--- src/rtl/clock_pkg.sv ---
// ---------------------------------------------------------------------------
// clock_pkg
//   Shared types and constants for the multiplexed seven-segment display
//   path. Segment codes are active-low; bit 0 is segment a and bit 6 is
//   segment g.
// ---------------------------------------------------------------------------
package clock_pkg;

  typedef logic [6:0] seg_t;

  // Active-low patterns for the decimal digits.
  localparam seg_t SEG_0     = 7'h40;
  localparam seg_t SEG_1     = 7'h79;
  localparam seg_t SEG_2     = 7'h24;
  localparam seg_t SEG_3     = 7'h30;
  localparam seg_t SEG_4     = 7'h19;
  localparam seg_t SEG_5     = 7'h12;
  localparam seg_t SEG_6     = 7'h02;
  localparam seg_t SEG_7     = 7'h78;
  localparam seg_t SEG_8     = 7'h00;
  localparam seg_t SEG_9     = 7'h10;

  // Only segment g lit: shown for BCD values 10..15.
  localparam seg_t SEG_DASH  = 7'h3F;

  // Every segment dark: guard cycles, blink-off slots and reset.
  localparam seg_t SEG_BLANK = 7'h7F;

  // Blink phase. The display starts in the on phase.
  typedef enum logic {
    BLINK_ON  = 1'b0,
    BLINK_OFF = 1'b1
  } blink_ph_t;

endpackage

--- src/rtl/bcd_to_seg.sv ---
// ---------------------------------------------------------------------------
// bcd_to_seg
//   Purely combinational BCD to active-low seven-segment decoder.
//   Ports:
//     bcd_i  in   4  BCD digit (10..15 are treated as invalid)
//     seg_o  out  7  active-low segments a..g in bits 0..6
// ---------------------------------------------------------------------------
module bcd_to_seg
  import clock_pkg::*;
(
  input  logic [3:0] bcd_i,
  output seg_t       seg_o
);

  always_comb begin
    seg_o = SEG_DASH;
    case (bcd_i)
      4'd0:    seg_o = SEG_0;
      4'd1:    seg_o = SEG_1;
      4'd2:    seg_o = SEG_2;
      4'd3:    seg_o = SEG_3;
      4'd4:    seg_o = SEG_4;
      4'd5:    seg_o = SEG_5;
      4'd6:    seg_o = SEG_6;
      4'd7:    seg_o = SEG_7;
      4'd8:    seg_o = SEG_8;
      4'd9:    seg_o = SEG_9;
      default: seg_o = SEG_DASH;
    endcase
  end

endmodule

--- src/rtl/seven_seg_scanner.sv ---
// ---------------------------------------------------------------------------
// seven_seg_scanner
//   Time-multiplexed driver for an N_DIGITS common-anode seven-segment
//   display. Each digit owns a slot of SCAN_DIV clocks. The first GUARD
//   clocks of every slot keep all anodes off so the previous digit's
//   segments never ghost onto the next anode.
//
//   New content is staged in a pending register on `load` and copied into
//   the display register only when the slot index wraps, so a frame is
//   always drawn from one consistent snapshot.
//
//   Ports:
//     clk         in   1            system clock
//     reset       in   1            asynchronous, active-high reset
//     digits_in   in   4*N_DIGITS   packed BCD, digit 0 in bits [3:0]
//     load        in   1            strobe: capture digits/blink/dp masks
//     blink_mask  in   N_DIGITS     digit blanks during the blink-off phase
//     dp_mask     in   N_DIGITS     decimal point lit for the digit
//     seg_n       out  7            segments a..g, active-low
//     dp_n        out  1            decimal point, active-low
//     an_n        out  N_DIGITS     anodes, active-low, at most one low
//     frame_done  out  1            one-cycle pulse as the index wraps to 0
//
//   All outputs are registered and lag the prescaler/index by one cycle.
// ---------------------------------------------------------------------------
module seven_seg_scanner
  import clock_pkg::*;
#(
  parameter int N_DIGITS     = 6,
  parameter int SCAN_DIV     = 100,
  parameter int GUARD        = 4,
  parameter int BLINK_FRAMES = 250
) (
  input  logic                  clk,
  input  logic                  reset,
  input  logic [4*N_DIGITS-1:0] digits_in,
  input  logic                  load,
  input  logic [N_DIGITS-1:0]   blink_mask,
  input  logic [N_DIGITS-1:0]   dp_mask,
  output logic [6:0]            seg_n,
  output logic                  dp_n,
  output logic [N_DIGITS-1:0]   an_n,
  output logic                  frame_done
);

  localparam int PW = $clog2(SCAN_DIV);
  localparam int IW = $clog2(N_DIGITS);
  // +1 keeps the counter at least one bit wide when BLINK_FRAMES is 1.
  localparam int FW = $clog2(BLINK_FRAMES + 1);

  localparam logic [PW-1:0] PRESC_LAST  = PW'(SCAN_DIV - 1);
  localparam logic [PW-1:0] PRESC_GUARD = PW'(GUARD);
  localparam logic [IW-1:0] IDX_LAST    = IW'(N_DIGITS - 1);
  localparam logic [FW-1:0] FCNT_LAST   = FW'(BLINK_FRAMES - 1);

  // ---- scan timing ----
  logic [PW-1:0] presc_q, presc_d;
  logic [IW-1:0] idx_q, idx_d;
  logic [FW-1:0] fcnt_q, fcnt_d;
  blink_ph_t     blink_q, blink_d;

  // ---- staged and displayed content ----
  logic [N_DIGITS-1:0][3:0] pend_dig_q, pend_dig_d;
  logic [N_DIGITS-1:0]      pend_blink_q, pend_blink_d;
  logic [N_DIGITS-1:0]      pend_dp_q, pend_dp_d;
  logic                     pend_vld_q, pend_vld_d;

  logic [N_DIGITS-1:0][3:0] disp_dig_q, disp_dig_d;
  logic [N_DIGITS-1:0]      disp_blink_q, disp_blink_d;
  logic [N_DIGITS-1:0]      disp_dp_q, disp_dp_d;

  // ---- output registers ----
  seg_t                seg_n_q, seg_n_d;
  logic                dp_n_q, dp_n_d;
  logic [N_DIGITS-1:0] an_n_q, an_n_d;
  logic                frame_done_q, frame_done_d;

  logic slot_end;
  logic frame_wrap;
  logic [3:0] cur_bcd;
  seg_t cur_seg;
  logic lit;
  logic dark;

  assign slot_end   = (presc_q == PRESC_LAST);
  assign frame_wrap = slot_end && (idx_q == IDX_LAST);

  // ---- prescaler, slot index and blink phase ----
  always_comb begin
    presc_d = presc_q + 1'b1;
    idx_d   = idx_q;
    fcnt_d  = fcnt_q;
    blink_d = blink_q;
    if (slot_end) begin
      presc_d = '0;
      idx_d   = frame_wrap ? '0 : idx_q + 1'b1;
    end
    if (frame_wrap) begin
      if (fcnt_q == FCNT_LAST) begin
        fcnt_d  = '0;
        blink_d = (blink_q == BLINK_ON) ? BLINK_OFF : BLINK_ON;
      end else begin
        fcnt_d = fcnt_q + 1'b1;
      end
    end
  end

  // ---- pending / display registers ----
  // A load on the wrap cycle bypasses pending and lands straight in the
  // display register, so it takes effect at this boundary, not the next.
  always_comb begin
    pend_dig_d   = pend_dig_q;
    pend_blink_d = pend_blink_q;
    pend_dp_d    = pend_dp_q;
    pend_vld_d   = pend_vld_q;
    disp_dig_d   = disp_dig_q;
    disp_blink_d = disp_blink_q;
    disp_dp_d    = disp_dp_q;

    if (load) begin
      pend_dig_d   = digits_in;
      pend_blink_d = blink_mask;
      pend_dp_d    = dp_mask;
      pend_vld_d   = 1'b1;
    end

    if (frame_wrap) begin
      pend_vld_d = 1'b0;
      if (load) begin
        disp_dig_d   = digits_in;
        disp_blink_d = blink_mask;
        disp_dp_d    = dp_mask;
      end else if (pend_vld_q) begin
        disp_dig_d   = pend_dig_q;
        disp_blink_d = pend_blink_q;
        disp_dp_d    = pend_dp_q;
      end
    end
  end

  // ---- segment decode for the digit in the current slot ----
  assign cur_bcd = disp_dig_q[idx_q];

  bcd_to_seg u_bcd_to_seg (
    .bcd_i (cur_bcd),
    .seg_o (cur_seg)
  );

  assign lit  = (presc_q >= PRESC_GUARD);
  // Blink-off keeps the slot's timing; only the anode and segments go dark.
  assign dark = disp_blink_q[idx_q] && (blink_q == BLINK_OFF);

  always_comb begin
    seg_n_d      = SEG_BLANK;
    dp_n_d       = 1'b1;
    an_n_d       = '1;
    frame_done_d = frame_wrap;
    if (lit && !dark) begin
      an_n_d[idx_q] = 1'b0;
      seg_n_d       = cur_seg;
      dp_n_d        = ~disp_dp_q[idx_q];
    end
  end

  // ---- state ----
  always_ff @(posedge clk or posedge reset) begin
    if (reset) begin
      presc_q      <= '0;
      idx_q        <= '0;
      fcnt_q       <= '0;
      blink_q      <= BLINK_ON;
      pend_dig_q   <= '0;
      pend_blink_q <= '0;
      pend_dp_q    <= '0;
      pend_vld_q   <= 1'b0;
      disp_dig_q   <= '0;
      disp_blink_q <= '0;
      disp_dp_q    <= '0;
      seg_n_q      <= SEG_BLANK;
      dp_n_q       <= 1'b1;
      an_n_q       <= '1;
      frame_done_q <= 1'b0;
    end else begin
      presc_q      <= presc_d;
      idx_q        <= idx_d;
      fcnt_q       <= fcnt_d;
      blink_q      <= blink_d;
      pend_dig_q   <= pend_dig_d;
      pend_blink_q <= pend_blink_d;
      pend_dp_q    <= pend_dp_d;
      pend_vld_q   <= pend_vld_d;
      disp_dig_q   <= disp_dig_d;
      disp_blink_q <= disp_blink_d;
      disp_dp_q    <= disp_dp_d;
      seg_n_q      <= seg_n_d;
      dp_n_q       <= dp_n_d;
      an_n_q       <= an_n_d;
      frame_done_q <= frame_done_d;
    end
  end

  assign seg_n      = seg_n_q;
  assign dp_n       = dp_n_q;
  assign an_n       = an_n_q;
  assign frame_done = frame_done_q;

endmodule
--- config.mk ---
export PLATFORM = ihp-sg13g2
export DESIGN_NAME = seven_seg_scanner
export DESIGN_NICKNAME = d
export VERILOG_FILES = /design/src/rtl/clock_pkg.sv /design/src/rtl/bcd_to_seg.sv /design/src/rtl/seven_seg_scanner.sv
export SDC_FILE = /design/constraint.sdc
export NUM_CORES = 1
export LEC_CHECK = 0
export ABC_AREA = 1
export BUFFER_PORTS_ARGS = -buffer_cell sg13g2_buf_4
export CORE_ASPECT_RATIO = 2
export CORE_MARGIN = 22
export CORE_UTILIZATION = 50
export CTS_BUF_LIST = sg13g2_buf_4 sg13g2_buf_8
export DETAILED_ROUTE_END_ITERATION = 12
export PLACE_DENSITY = 0.75
export SYNTH_ARGS = -nofsm -noshare
export SYNTH_HDL_FRONTEND = slang
export SYNTH_HIERARCHICAL = 1
export SYNTH_SLANG_ARGS = --single-unit
export TNS_END_PERCENT = 100
--- constraint.sdc ---
create_clock -name clk -period 2.05 [get_ports clk]
set_input_delay 0.1025 -clock clk [delete_from_list [all_inputs] [get_ports clk]]
set_output_delay 0.1025 -clock clk [all_outputs]
set_load 0.02 [all_outputs]
==> metrics.txt, run 1 <==
CP Class flip-flop to flip-flop; clk buf depth 2; Mean Syn Cell Area 16.20 µm²; DR vias between 3,000 and 4,000; Clock Skews between 0.005 and 0.006 ns; Seq cells post-synth approximately 110; power density over the cells between 400 and 500 nW/µm²; DRT Pass-1 Iters 4; htree depth 4; Tot GR Track Use 0.06438; max-fanout violation count 1; Cell Area, Synth between 8000 and 9000 µm²; Clk pwr share 0.265; Core Rows 48; CP Launch Type flip-flop; peak supply drop roughly 9.2 mV; DP HPWL roughly 11,000 µm; core area 16,810 µm²; top post-synthesis cells by area dfrbpq_1, nand2_1, inv_1; CTS tree done; DRC viols 0; largest family of logic cells by synthesized area simple AND/OR/NAND/NOR gates; first-pass GRT wire length 22,770 µm; complex-gate fraction of the synthesized area 0.1069; RSZ-0062 raised after global routing no; Final Max Slew Viols 0; Lkg Pwr just under 500 nW; global route overflow 0; DRT iter0 DRCs 180; internal power 3.524 mW; Area Growth Syn to Fin 14.97%; largest net degree at the start of global routing 17; tap cell count 0; Fmax 623.5 MHz; status finished with violations; Die Area between 30,000 and 40,000 µm²; post-layout util 0.5896; CP max FO 7; Post-Syn Nets between 500 and 600; mux contribution to synthesized area 0; simple logic cell fraction of the synthesized area 0.1768; min Tclk post-route 1.604 ns; Max Cap Viol 0; Worst EP arrival 1.71 ns; clk root buf buf_8; Ys Warns 4; switch share 0.1387; leading cell types in the layout, fill and taps excluded nand2_1, inv_1, dfrbpq_1; most used routing layer Metal2; PostCTS Resize Cnt 0; Slew HR 0.8080; xor-xnor portion of the synthesized cell area 0.01347; Hold Path Class primary input to flip-flop; post-route ant nets 0; # IOs between 50 and 60; wire length per cell 21.96 µm; final wirelength 13,900 µm; Synth area leader dfrbpq_1; post-synthesis sequential area ratio 0.6081; initial antenna violation count 0; later-pin clock latency in the skew report 0.23 ns; number of buffers created by CTS 17; Die Span Y 229.7 µm; Synth cell types 26; layout cell share with drive strength beyond 1 0.1327; violated checks max-fanout violations; most common cell after layout, fill and taps aside nand2_1; critical path required time ~2.2 ns; die width between 100 and 150 µm; Net Sw Power about 0.57 mW; vias per cell 5.638; GR Util Metal4 0.001832; post-synth top area share 0.6081; postcts setup bufs 0; clk sink count between 100 and 150; Flop pwr share 0.699; Initial Utilization 0.5128; cts hold-fix bufs 0; Final GP Congestion between 0.5 and 0.6; I/O Buffers 53; Metal2 Resource Use GR 0.1839; Worst Tran Pin Value between 0.4 and 0.5 ns; grt Metal3 use 0.08638; final setup fails 0; Combinational Power Share 0.036; Fin Setup TNS 0 ns; nets@finish between 600 and 700; vias in the first global route about 3,600; Worst setup EP type flip-flop; Power, Total roughly 4 mW; Tcrit/Tclk final 0.7824; Antenna Cells 0; Fin Hold WS ~0.12 ns; Final Hold Fails 0; Worst-path clk slew 0.03 ns; Syn Inst Count between 500 and 600; fillers ~920
[worst paths after layout]
path | start | to | slack (ns) | cells after the start
max | idx_q[0] | seg_n[3] | 0.45 | 10
min | digits_in[14] | pend_dig_q[14] | 0.12 | 5
max reg2reg | idx_q[0] | seg_n[3] | 0.45 | 10
min reg2reg | presc_q[1] | presc_q[1] | 0.27 | 1
max in group asynchronous | reset | pend_dig_q[19] | 1.27 | 5
min in group asynchronous | reset | pend_dig_q[17] | 0.25 | 3
[through the flow]
| step | cells | instance area (µm²) | worst slack [ns] |
|---|---|---|---|
| floorplan | 532 | 8622 | 0.8029 |
| global placement | 611 | 9482 | 0.5980 |
| detailed placement | 611 | 9482 | 0.5219 |
| CTS | 633 | 9910 | 0.5051 |
| global route | 633 | 9910 | 0.3236 |
| finish | 633 | 9910 | 0.4462 |
[power groups by stage]
stage | Clock (mW) | Sequential, mW | Combinational (mW)
after floorplan | 0 | 2.89 | 0.0749
after global placement | 0 | 2.88 | 0.145
after detailed placement | 0 | 2.89 | 0.150
after CTS | 1.11 | 2.86 | 0.151
after global routing | 1.17 | 2.86 | 0.168
final | 1.08 | 2.86 | 0.148
[worst max-delay path, cell delays in order (launching register included)]
cell and delay, ns:
dfrbpq_1 0.26, inv_1 0.12, nor3_1 0.40, a22oi_1 0.18, nand3_1 0.15, inv_4 0.05
a21oi_2 0.09, nand2_2 0.07, nand2_1 0.05, nand2_1 0.05, nor2_1 0.06
[Yosys cell counts (all sizes together)]
master,instances
xnor2,4
nand2b,3
nor2b,12
nor3,7
a21oi,42
nor2,33
or2,2
nand2,121
inv,107
nand4,1
buf,17
a22oi,15
nand3,15
and2,1
dfrbpq,107
xor2,4
o21ai,41
[routing by layer]
| metal | share of wire | up-vias | routed length, µm |
|---|---|---|---|
| Metal5 | 0 | - | 0 |
| Metal2 | 0.57 | 1533 | 7900 |
| Metal3 | 0.39 | 101 | 5366 |
| Metal1 | - | 1935 | - |
| Metal4 | 0.045 | 0 | 631 |
[cell families (layout without fill, tap and decap cells)]
kind of cell | count (synthesis) | after routing
flops | 107 | 107
simple gates | 195 | 195
xor+xnor | 8 | 8
compound gates | 98 | 98
buf+inv | 124 | 225
[final cells by class]
class,instances,area [µm²],share of cell area
flip-flops and latches,107,5242,0.5289
repair buffers,96,1081,0.1091
inverters,107,596.9,0.06023
clock buffers,17,401.0,0.04046
multi-input cells,301,2562,0.2585
clock inverters,5,27.22,0.002746
[sequential cells by signal, summed over array words and instances, names as in the netlist, 6 cells and up]
register / cells
an_n: 6
disp_blink_q: 6
disp_dig_q: 24
disp_dp_q: 6
fcnt_q: 8
pend_blink_q: 6
pend_dig_q: 24
pend_dp_q: 6
presc_q: 7
seg_n: 7
Note: power is estimated with default switching activity, not from simulation.
==> run 2, diff against run 1 <==
ABC_AREA = 0   (was 1)
PLACE_DENSITY = 0.72   (was 0.75)
clock period = 1.5 ns   (was 2.05 ns; I/O delays follow)
==> metrics.txt, run 2 <==
Area after DPL 9546 µm²; Flop pwr share 0.699; die width about 140 µm; critical path required time ~1.6 ns; DRT Pass-1 Iters 4; biggest regs disp_dig_q (24), pend_dig_q (24), fcnt_q (8); CP Launch Type flip-flop; wl on Metal2 7842 µm; Antenna Cells 0; Synth area leader dfrbpq_1; global route overflow 0; htree depth 4; internal power between 4 and 5 mW; Metal4 Routed Length approximately 370 µm; Core Rows 48; Synth cell types 33; Fin Hold WS 0.04911 ns; CP max FO 7; layout cell share with drive strength beyond 1 0.1813; Post-synth top cells dfrbpq_1, mux2_1, inv_1; Worst-path clk slew 0.03 ns; clk root buf buf_8; status finished with violations; Worst Tran Pin Value about 0.28 ns; DP Cell Count roughly 460; Post-Syn Nets between 400 and 500; core area roughly 17,000 µm²; Tot GR Track Use 0.06299; Fmax slightly above 700 MHz; peak supply drop approximately 4.0 mV; clk sink count 107; nets@finish between 500 and 600; Fin Setup TNS 0 ns; Net Sw Power roughly 0.75 mW; Tcrit/Tclk final 0.9330; first-pass GRT wire length 21,650 µm; power density over the cells 556.4 nW/µm²; post-route ant nets 0; DRC viols 0; DR vias between 3,000 and 4,000; Lkg Pwr 492.9 nW; Seq cells post-synth 107; Die Span Y ~230 µm; Initial Utilization 0.5132; CTS tree done; DP HPWL ~11,000 µm; dominant synthesized flop cell dfrbpq_1; Mean Syn Cell Area 23.00 µm²; post-synthesis sequential area ratio 0.6077; tap cell count 0; Ys Warns 4; vias in the first global route roughly 3,300; min Tclk post-route 1.399 ns; most frequent cell after synthesis dfrbpq_1; Clock Skews approximately 0.0031 ns; leading cell types in the layout, fill and taps excluded dfrbpq_1, mux2_1, buf_4; largest net degree at the start of global routing 17; final wirelength approximately 14,000 µm; # IOs 54; number of buffers created by CTS 17; Combinational Power Share 0.037; Final Instance Area ~10,000 µm²; R2R Setup Slk roughly 0.1 ns; Slew HR 0.8867; DR WL Metal3 ~5500 µm; Clk pwr share 0.264; switch share 0.1338; Final Max Slew Viols 0; clk buf depth 2; Max Cap Viol 0; DRT iter0 DRCs 169; Area Growth Syn to Fin 16.68%; violated checks max-fanout violations; Cell Area, Synth 8626 µm²; Syn Inst Count approximately 380; vias per cell between 6 and 7; later-pin clock latency in the skew report 0.23 ns; most common cell after layout, fill and taps aside dfrbpq_1; wire length per cell 27.93 µm; I/O Buffers between 50 and 60; post-synth top area share 0.6077; initial antenna violation count 0; Worst EP arrival ~1.5 ns; fin cells between 400 and 500; Final Hold Fails 0; CP Class flip-flop to flip-flop; Power, Total approximately 5.6 mW; Worst setup EP type flip-flop; final setup fails 0; top post-synthesis cells by area dfrbpq_1, mux2_1, inv_1; Die Area 31,450 µm²; max-fanout violation count 1; Final GP Congestion 0.5286; Hold Path Class primary input to flip-flop
## run 2: per-stage QoR
step           setup slack, ns    util
4_1_cts                0.05766  0.5934
3_5_place_dp           0.06692  0.5679
3_3_place_gp            0.1282  0.5679
5_1_grt              -0.002343  0.5988
6_report                0.1005  0.5988
2_1_floorplan           0.1519       -
## run 2: layer usage
layer,up-vias,part of all wire,track usage
Metal1,1631,-,-
Metal5,-,0,0
Metal4,0,0.027,0.001526
Metal3,63,0.40,0.08848
Metal2,1457,0.57,0.1748
## run 2: path summary, 6_finish.rpt
check	start	end	depth (start not counted)
worst max-delay path	idx_q[0]	seg_n[5]	9
worst min-delay path	dp_mask[4]	pend_dp_q[4]	2
worst max register to register	idx_q[0]	seg_n[5]	9
worst min register to register	presc_q[1]	presc_q[1]	1
max in group asynchronous	reset	disp_blink_q[5]	4
min in group asynchronous	reset	idx_q[1]	2
## run 2: kinds of logic (layout without fill, tap and decap cells)
family	after synthesis	after routing	share of synthesized area
compound gates	34	34	0.03889
xor+xnor	8	8	0.01346
buf+inv	44	160	0.05049
flops	107	107	0.6077
mux	83	83	0.1815
simple gates	99	99	0.1079
## run 2: final cells by class
class | instances | area, µm²
multi-input combinational | 224 | 2952
inverter | 26 | 145.2
fill | 830 | 6744
sequential | 107 | 5242
clock inverter | 5 | 27.22
timing repair buffer | 112 | 1297
clock buffer | 17 | 401.0
## run 2: critical path, cell delays in order, from the launching register on
cell and delay (ns):
dfrbpq_1 0.24, buf_1 0.19, nor2b_1 0.06, a22oi_1 0.09, nor2_1 0.05, or2_1 0.17
nor2b_1 0.11, o21ai_1 0.12, nand3_1 0.13, nor3_1 0.11
## run 2: power by group through the flow
| stage | combinational, mW | sequential [mW] | clock (mW) |
|---|---|---|---|
| floorplan | 0.108 | 3.95 | 0 |
| global placement | 0.202 | 3.95 | 0 |
| detailed placement | 0.207 | 3.95 | 0 |
| CTS | 0.209 | 3.92 | 1.51 |
| global route | 0.225 | 3.92 | 1.61 |
| finish | 0.205 | 3.92 | 1.48 |
## run 2: what timing repair did
| item | CTS | global route |
|---|---|---|
| setup buffers | 0 | 7 |
| endpoints found under the setup margin | 0 | 37 |
| hold buffers | 0 | 0 |
| resized for setup | 0 | 2 |
==> run 3, diff against run 2 <==
clock period = 1.72 ns   (was 1.5 ns; I/O delays follow)
==> metrics.txt, run 3 (synthesis gave the netlist of run 2 again) <==
number of buffers created by CTS 17; # IOs 54; Die Area about 31,000 µm²; Initial Utilization 0.5132; violated checks max-fanout violations; Worst setup EP type flip-flop; CTS tree done; later-pin clock latency in the skew report 0.24 ns; Area Growth Syn to Fin 14.28%; final setup fails 0; min Tclk post-route between 1.5 and 2 ns; max-fanout violation count 1; Clock Skews between 0.004 and 0.005 ns; CP top delay family simple AND/OR/NAND/NOR gates; Fin Hold WS 0.05970 ns; Tot GR Track Use 0.06425; core area around 17,000 µm²; Fin Setup TNS 0 ns; leading cell types in the layout, fill and taps excluded dfrbpq_1, mux2_1, buf_4; largest net degree at the start of global routing 17; final wirelength 13,910 µm; RSZ-0062 raised after global routing no; Lkg Pwr ~500 nW; Worst EP arrival about 1.6 ns; CP Class flip-flop to flip-flop; status finished with violations; Final GP Congestion around 0.53; Final Instance Area 9858 µm²; postcts setup bufs 0; PostCTS Resize Cnt 0; capture point of the critical path seg_n[0]; Worst R2R Start idx_q[1]; DRT Pass-1 Iters 4; biggest regs disp_dig_q (24), pend_dig_q (24), fcnt_q (8); vias in the first global route between 3,000 and 4,000; reg2reg path depth 9; die width roughly 140 µm; most common cell after layout, fill and taps aside dfrbpq_1; Hold Path Class primary input to flip-flop; Die Span Y roughly 230 µm; CP max FO 8; peak supply drop 5.492 mV; nets@finish about 510; critical path cell sequence buf_1 -> nor2b_1 -> a22oi_1 -> o21ai_1 -> or2_1 -> nor2_2 -> o21ai_1 -> nand3_1 -> nor3_1; Core Rows 48; Crit path top cell by count o21ai_1; Slowest cell on crit path dfrbpq_1; min-delay src dp_mask[1]; tap cell count 0; clk root buf buf_8; vias per cell between 6 and 7; Tcrit/Tclk final 0.8856; DRT iter0 DRCs 248; DRC viols 0; global route overflow 0; first-pass GRT wire length roughly 22,000 µm; wire length per cell around 29 µm; DR vias approximately 3,100; Fmax between 600 and 700 MHz; clk buf depth 2; critical path required time between 1.5 and 2 ns; crit path from idx_q[1]; power density over the cells 496.4 nW/µm²; RR Endpoint seg_n[0]; CP max stage delay around 0.24 ns; initial antenna violation count 0; I/O Buffers 53; CP Launch Type flip-flop; Slew HR 0.7928; Area after DPL 9429 µm²; Final Max Slew Viols 0; Worst-path clk slew 0.03 ns; Worst Tran Pin Value between 0.5 and 0.6 ns; R2R Setup Slk 0.20 ns; layout cell share with drive strength beyond 1 0.1726; post-route ant nets 0; DP HPWL between 10,000 and 15,000 µm; Levels on crit path 9; Max Cap Viol 0; Antenna Cells 0; cts hold-fix bufs 0; clk sink count 107; htree depth 4; Buf+Inv Stages, Crit Path 1; Final Hold Fails 0
-- run 3: cell types whose count changed in the layout (fill, tap and decap cells not counted), sizes merged --
| cell | delta |
|---|---|
| buf | -16 |
-- run 3: worst reg2reg max path, stage delays in order (launching register included) --
cell      delay (ns)
dfrbpq_1        0.24
buf_1           0.19
nor2b_1         0.19
a22oi_1         0.11
o21ai_1         0.09
or2_1           0.16
nor2_2          0.06
o21ai_1         0.13
nand3_1         0.11
nor3_1          0.11
-- run 3: layout make-up --
| type | count | area, µm² |
|---|---|---|
| clock buffer | 17 | 401.0 |
| clock inverter | 5 | 27.22 |
| fill | 845 | 6951 |
| inverter | 26 | 145.2 |
| multi-input combinational | 224 | 2948 |
| sequential | 107 | 5242 |
| timing repair buffer | 96 | 1094 |
-- run 3: through the flow --
step	instances	setup WS (ns)	power, mW	util
floorplan	375	0.3719	3.537	-
finish	475	0.1968	4.893	0.5865
detailed placement	453	0.2349	3.623	0.5610
global route	475	0.09846	5.028	0.5865
global placement	453	0.3070	3.618	0.5610
CTS	475	0.2224	4.923	0.5865
-- run 3: worst min-delay path by stage --
| stage | cells past startpoint | endpoint | slack [ns] |
|---|---|---|---|
| finish | 2 | pend_dp_q[1] | 0.06 |
| global route | 2 | pend_dp_q[1] | 0.04 |
| CTS | 2 | pend_blink_q[2] | 0.05 |
| detailed placement | 1 | blink_q | 0.27 |
| global placement | 1 | blink_q | 0.28 |
| floorplan | 1 | pend_blink_q[0] | 0.23 |
-- run 3: routing by layer --
metal,track usage,vias up,routed length [µm]
Metal1,-,1600,-
Metal2,0.1835,1472,8072
Metal3,0.08616,69,5418
Metal4,0.001984,0,414
Metal5,0,-,0
-- run 3: power breakdown --
group	total, mW	internal [mW]	switching, mW
logic	0.176	0.0991	0.0764
clock network	1.31	0.729	0.576
registers	3.41	3.40	0.0134
